`config.mk`:
```
export PLATFORM = ihp-sg13g2
export DESIGN_NAME = conv3x3_unit
export DESIGN_NICKNAME = d
export VERILOG_FILES = /design/src/rtl/conv3x3_unit.sv
export SDC_FILE = /design/constraint.sdc
export NUM_CORES = 2
export LEC_CHECK = 0
export BUFFER_PORTS_ARGS = -buffer_cell sg13g2_buf_2
export CORE_MARGIN = 20
export CORE_UTILIZATION = 45
export CTS_CLUSTER_SIZE = 5
export DETAILED_ROUTE_END_ITERATION = 16
export HOLD_SLACK_MARGIN = 0.1
export PLACE_DENSITY = 0.61
export SKIP_CTS_REPAIR_TIMING = 1
export SYNTH_ARGS = -nofsm -noshare
export SYNTH_HDL_FRONTEND = slang
export SYNTH_SLANG_ARGS = --single-unit
```
`constraint.sdc`:
```
create_clock -name CLK100MHZ -period 13.3 [get_ports CLK100MHZ]
set_clock_uncertainty 0.1 [all_clocks]
set_input_delay 2.66 -clock CLK100MHZ [delete_from_list [all_inputs] [get_ports CLK100MHZ]]
set_output_delay 2.66 -clock CLK100MHZ [all_outputs]
set_load 0.05 [all_outputs]
```
`src/rtl/conv3x3_unit.sv`:
```
// rtl/conv3x3_unit.sv - 3x3 sliding-window convolution lane with saturated registered output
// Kernel and window are column shift registers; column 2 is the newest column.
module conv3x3_unit #(
    parameter int BIT_LEN   = 8,
    parameter int M_LEN     = 3,
    parameter int CONV_LEN  = 20,
    parameter int CONV_LPOS = 13
) (
    input  logic                 CLK100MHZ,
    input  logic                 rst,
    input  logic [BIT_LEN-1:0]   i_dato0,
    input  logic [BIT_LEN-1:0]   i_dato1,
    input  logic [BIT_LEN-1:0]   i_dato2,
    input  logic                 i_selecK_I,
    input  logic                 i_valid,
    output logic [CONV_LPOS-1:0] o_data
);

    localparam int PROD_LEN = 2 * BIT_LEN + 1;
    localparam logic signed [CONV_LEN-1:0] SAT_MAX = CONV_LEN'((1 << (CONV_LPOS - 1)) - 1);
    localparam logic signed [CONV_LEN-1:0] SAT_MIN = -CONV_LEN'(1 << (CONV_LPOS - 1));

    logic signed [BIT_LEN-1:0]  kern [M_LEN][M_LEN];
    logic        [BIT_LEN-1:0]  win  [M_LEN][M_LEN];
    logic        [BIT_LEN-1:0]  new_col [M_LEN];
    logic signed [PROD_LEN-1:0] prod [M_LEN][M_LEN];
    logic signed [CONV_LEN-1:0] sum;
    logic        [CONV_LPOS-1:0] sat_val;

    assign new_col[0] = i_dato0;
    assign new_col[1] = i_dato1;
    assign new_col[2] = i_dato2;

    always_ff @(posedge CLK100MHZ) begin
        if (rst) begin
            for (int c = 0; c < M_LEN; c++) begin
                for (int r = 0; r < M_LEN; r++) begin
                    kern[c][r] <= '0;
                    win[c][r]  <= '0;
                end
            end
        end else if (i_valid) begin
            for (int r = 0; r < M_LEN; r++) begin
                if (i_selecK_I) begin
                    for (int c = 0; c < M_LEN - 1; c++) kern[c][r] <= kern[c+1][r];
                    kern[M_LEN-1][r] <= new_col[r];
                end else begin
                    for (int c = 0; c < M_LEN - 1; c++) win[c][r] <= win[c+1][r];
                    win[M_LEN-1][r] <= new_col[r];
                end
            end
        end
    end

    // Pixels are unsigned, so a zero MSB is prepended before the signed multiply.
    always_comb begin
        sum = '0;
        for (int c = 0; c < M_LEN; c++) begin
            for (int r = 0; r < M_LEN; r++) begin
                prod[c][r] = $signed({1'b0, win[c][r]}) * kern[c][r];
                sum = sum + {{(CONV_LEN - PROD_LEN){prod[c][r][PROD_LEN-1]}}, prod[c][r]};
            end
        end
    end

    always_comb begin
        sat_val = sum[CONV_LPOS-1:0];
        if (sum > SAT_MAX)
            sat_val = SAT_MAX[CONV_LPOS-1:0];
        else if (sum < SAT_MIN)
            sat_val = SAT_MIN[CONV_LPOS-1:0];
    end

    always_ff @(posedge CLK100MHZ) begin
        if (rst)
            o_data <= '0;
        else
            o_data <= sat_val;
    end

endmodule

```
==> flow_metrics.env <==
export IMPL_p_leak_nw=5427
export IMPL_finalCritPeriodShare_pct=55.85
export IMPL_ys_warnings_count=3
export IMPL_combPwrFrac_pct=27.4
export IMPL_grt_first_pass_wirelength_mm=248.6
export IMPL_die_x_um=434.8
export IMPL_h_tree_depth=5
export IMPL_postRouteAntennaNets=0
export IMPL_ios=41
export IMPL_r2r_start="win[0][58]"
export IMPL_wl_mm=162.8
export IMPL_crit_path_max_fanout=8
export IMPL_setup_viol_count_final=0
export IMPL_drt_iter0_markers=2433
export IMPL_drc=0
export IMPL_multi_input_area_um2=55060
export IMPL_dp_hpwl_mm=137.5
export IMPL_cp_start_kind="register"
export IMPL_clock_root_buffer="buf_16"
export IMPL_violations="fanout limit"
export IMPL_cpPeakStageDelay_ns=0.34
export IMPL_hold_end="win[0][32]"
export IMPL_syn_area_um2=70140
export IMPL_rows=103
export IMPL_final_max_slew_viol_count=0
export IMPL_worst_setup_path_end_kind="register"
export IMPL_dp_cells=6326
export IMPL_powerDensity_nw_per_um2=28.39
export IMPL_metal2_length_mm=80.72
export IMPL_ir_worst_vdd_mv=1.771
export IMPL_die_area_um2=189000
export IMPL_post_synth_cell_area_avg_um2=10.87
export IMPL_seqPwrFrac_pct=34.4
export IMPL_antenna_found_initial=0
export IMPL_register_area_um2=7691
export IMPL_grt_max_degree=17
export IMPL_r2r_setup_slack_ns=5.87
export IMPL_p_clk_share_pct=38.2
export IMPL_grt_pass1_vias=37958
export IMPL_r2r_worst_path_cells=37
export IMPL_gp_congestion=0.4958
export IMPL_tapCellCount=0
export IMPL_tightestPinTransition_ns=0.8581
export IMPL_hold_path_startpoint="win[0][32]"
export IMPL_synth_seq_cells=157
export IMPL_timing_rr_end="o_data[5]"
export IMPL_diodes=0
export IMPL_vias=40641
export IMPL_cts_tree="done"
export IMPL_wl_metal3_mm=74.31
export IMPL_initial_core_util_pct=45.66
export IMPL_min_path_type="register to register"
export IMPL_p_sw_w=0.0005843
export IMPL_nFillCells=9881
export IMPL_clkTransAtPathRegs_ns=0.02
export IMPL_min_delay_path_depth=2
export IMPL_swShare_pct=29.28
export IMPL_final_cell_mix="1011 x nand2_1, 810 x xnor2_1, 686 x o21ai_1"
export IMPL_tns_ns=0
export IMPL_insertion_delay_ns=0.34
export IMPL_postSynthCellCount=6451
export IMPL_synth_area_top_cells="xnor2_1 17%, dfrbpq_1 11%, nand2_1 10%, o21ai_1 8.9%, xor2_1 6.2%"
export IMPL_startpoint="win[0][58]"
export IMPL_numPortBuffers=40
export IMPL_cp_required_ns=13.38
export IMPL_drv_fanout=1
export IMPL_vias_per_cell=6.372
export IMPL_metal4WireLength_mm=7.756
export IMPL_core_um2=153600
export IMPL_final_common_cell="nand2_1"
export IMPL_cts_buffers=49
export IMPL_ys_seq_area_share_pct=10.97
export IMPL_grt_overflow=0
export IMPL_slew_limit_headroom_pct=65.78
export IMPL_wire_per_inst_um=25.53
export IMPL_area_growth_pct=0.2225
export IMPL_critPathKind="register to register"
export IMPL_drive_gt1_share_pct=1.756
export IMPL_cp_arrival_ns=7.51
export IMPL_clockBufferDepth=3
export IMPL_fmax_mhz=134.6
export IMPL_cpMostUsedCell="xnor2_1"
export IMPL_die_h_um=434.8
export IMPL_outcome="finished, violations left"
export IMPL_rsz0062_at_grt="no"
export IMPL_yosysTopAreaCell="xnor2_1"
export IMPL_intPower_w=0.001406
export IMPL_cp_slowest_cell="xnor2_1"
export IMPL_synth_top_area_share_pct=16.76
export IMPL_ys_types=38
export IMPL_finalHoldViolCount=0
export IMPL_grt_util_all_layers_pct=10.90
export IMPL_fin_crit_ns=7.428
export IMPL_first_pass_iters=5
export IMPL_fin_nets=6405
export IMPL_clock_sinks=157
export IMPL_drv_cap=0
export IMPL_final_cells=6378
==> cells in the mapped netlist, drive strengths merged <==
library cell  count
tiehi             1
nand4            87
nand2          1018
or4              10
xor2            300
nand2b          286
nor4             46
and4             17
inv             187
and2            192
a221oi           70
xnor2           810
buf             705
o21ai           686
or3              38
nand3b           45
or2             125
a21o            193
mux2             45
nor3            145
nand3           171
and3             36
nor2            456
a21oi           376
nor2b           110
a22oi           139
dfrbpq          157
==> sequential cells by signal, summed over array words and instances, names as in the netlist <==
| signal | count |
|---|---|
| o_data | 13 |
| win | 72 |
| kern | 72 |
==> cells by family after synthesis <==
group / after synthesis / synth area share [%]
simple gates: 2782 / 33.48
compound gates: 1464 / 20.88
xor+xnor: 1110 / 22.97
buf+inv: 892 / 10.53
flops: 157 / 10.97
mux: 45 / 1.164
other cells: 1 / 0.01035
==> power by group through the flow <==
stage	combinational [W]	clock (W)	sequential [W]
2_1_floorplan	0.000437	0	0.000700
3_3_place_gp	0.000539	0	0.000690
3_5_place_dp	0.000544	0	0.000691
4_1_cts	0.000546	0.000766	0.000686
5_1_grt	0.000605	0.000787	0.000688
6_report	0.000548	0.000762	0.000686
==> critical path, delay by kind of cell (launching register included) <==
family	cells	cell delay, ns
compound gates	13	1.93
buf+inv	4	0.86
xor+xnor	13	3.01
simple gates	7	1.08
flops	1	0.28
==> metal layers <==
metal,track usage [%],share of wire (%)
Metal4,0.1917,4.8
Metal5,0,0.034
Metal2,25.99,50
Metal3,18.15,46
==> metrics by stage <==
stage | utilization [%] | setup slack, ns | area [um2] | total power (W) | hold WS [ns]
CTS | 45.76 | 5.956 | 70300 | 0.001998 | 0.1983
floorplan | - | 7.840 | 71270 | 0.001137 | 0.2788
detailed placement | 44.30 | 5.998 | 68060 | 0.001235 | 0.1921
global route | 45.76 | 5.023 | 70300 | 0.002079 | 0.2155
finish | 45.76 | 5.872 | 70300 | 0.001996 | 0.1935
global placement | 44.30 | 6.099 | 68060 | 0.001230 | 0.1915
==> worst max-delay path by stage <==
stage,end,slack [ns],depth (start not counted)
after floorplan,o_data[6],7.84,43
after global placement,o_data[4],6.10,37
after detailed placement,o_data[4],6.00,37
after CTS,o_data[4],5.96,37
after global routing,o_data[4],5.02,38
final,o_data[5],5.87,37
==> cell type report <==
| type | instances | area share [%] |
|---|---|---|
| Multi-Input combinational cell | 5401 | 78.32 |
| Sequential cell | 157 | 10.94 |
| Timing Repair Buffer | 424 | 4.481 |
| Clock buffer | 49 | 3.162 |
| Tie cell | 157 | 1.621 |
| Inverter | 187 | 1.451 |
| Clock inverter | 3 | 0.02323 |
(Power assumes the default switching activity.)
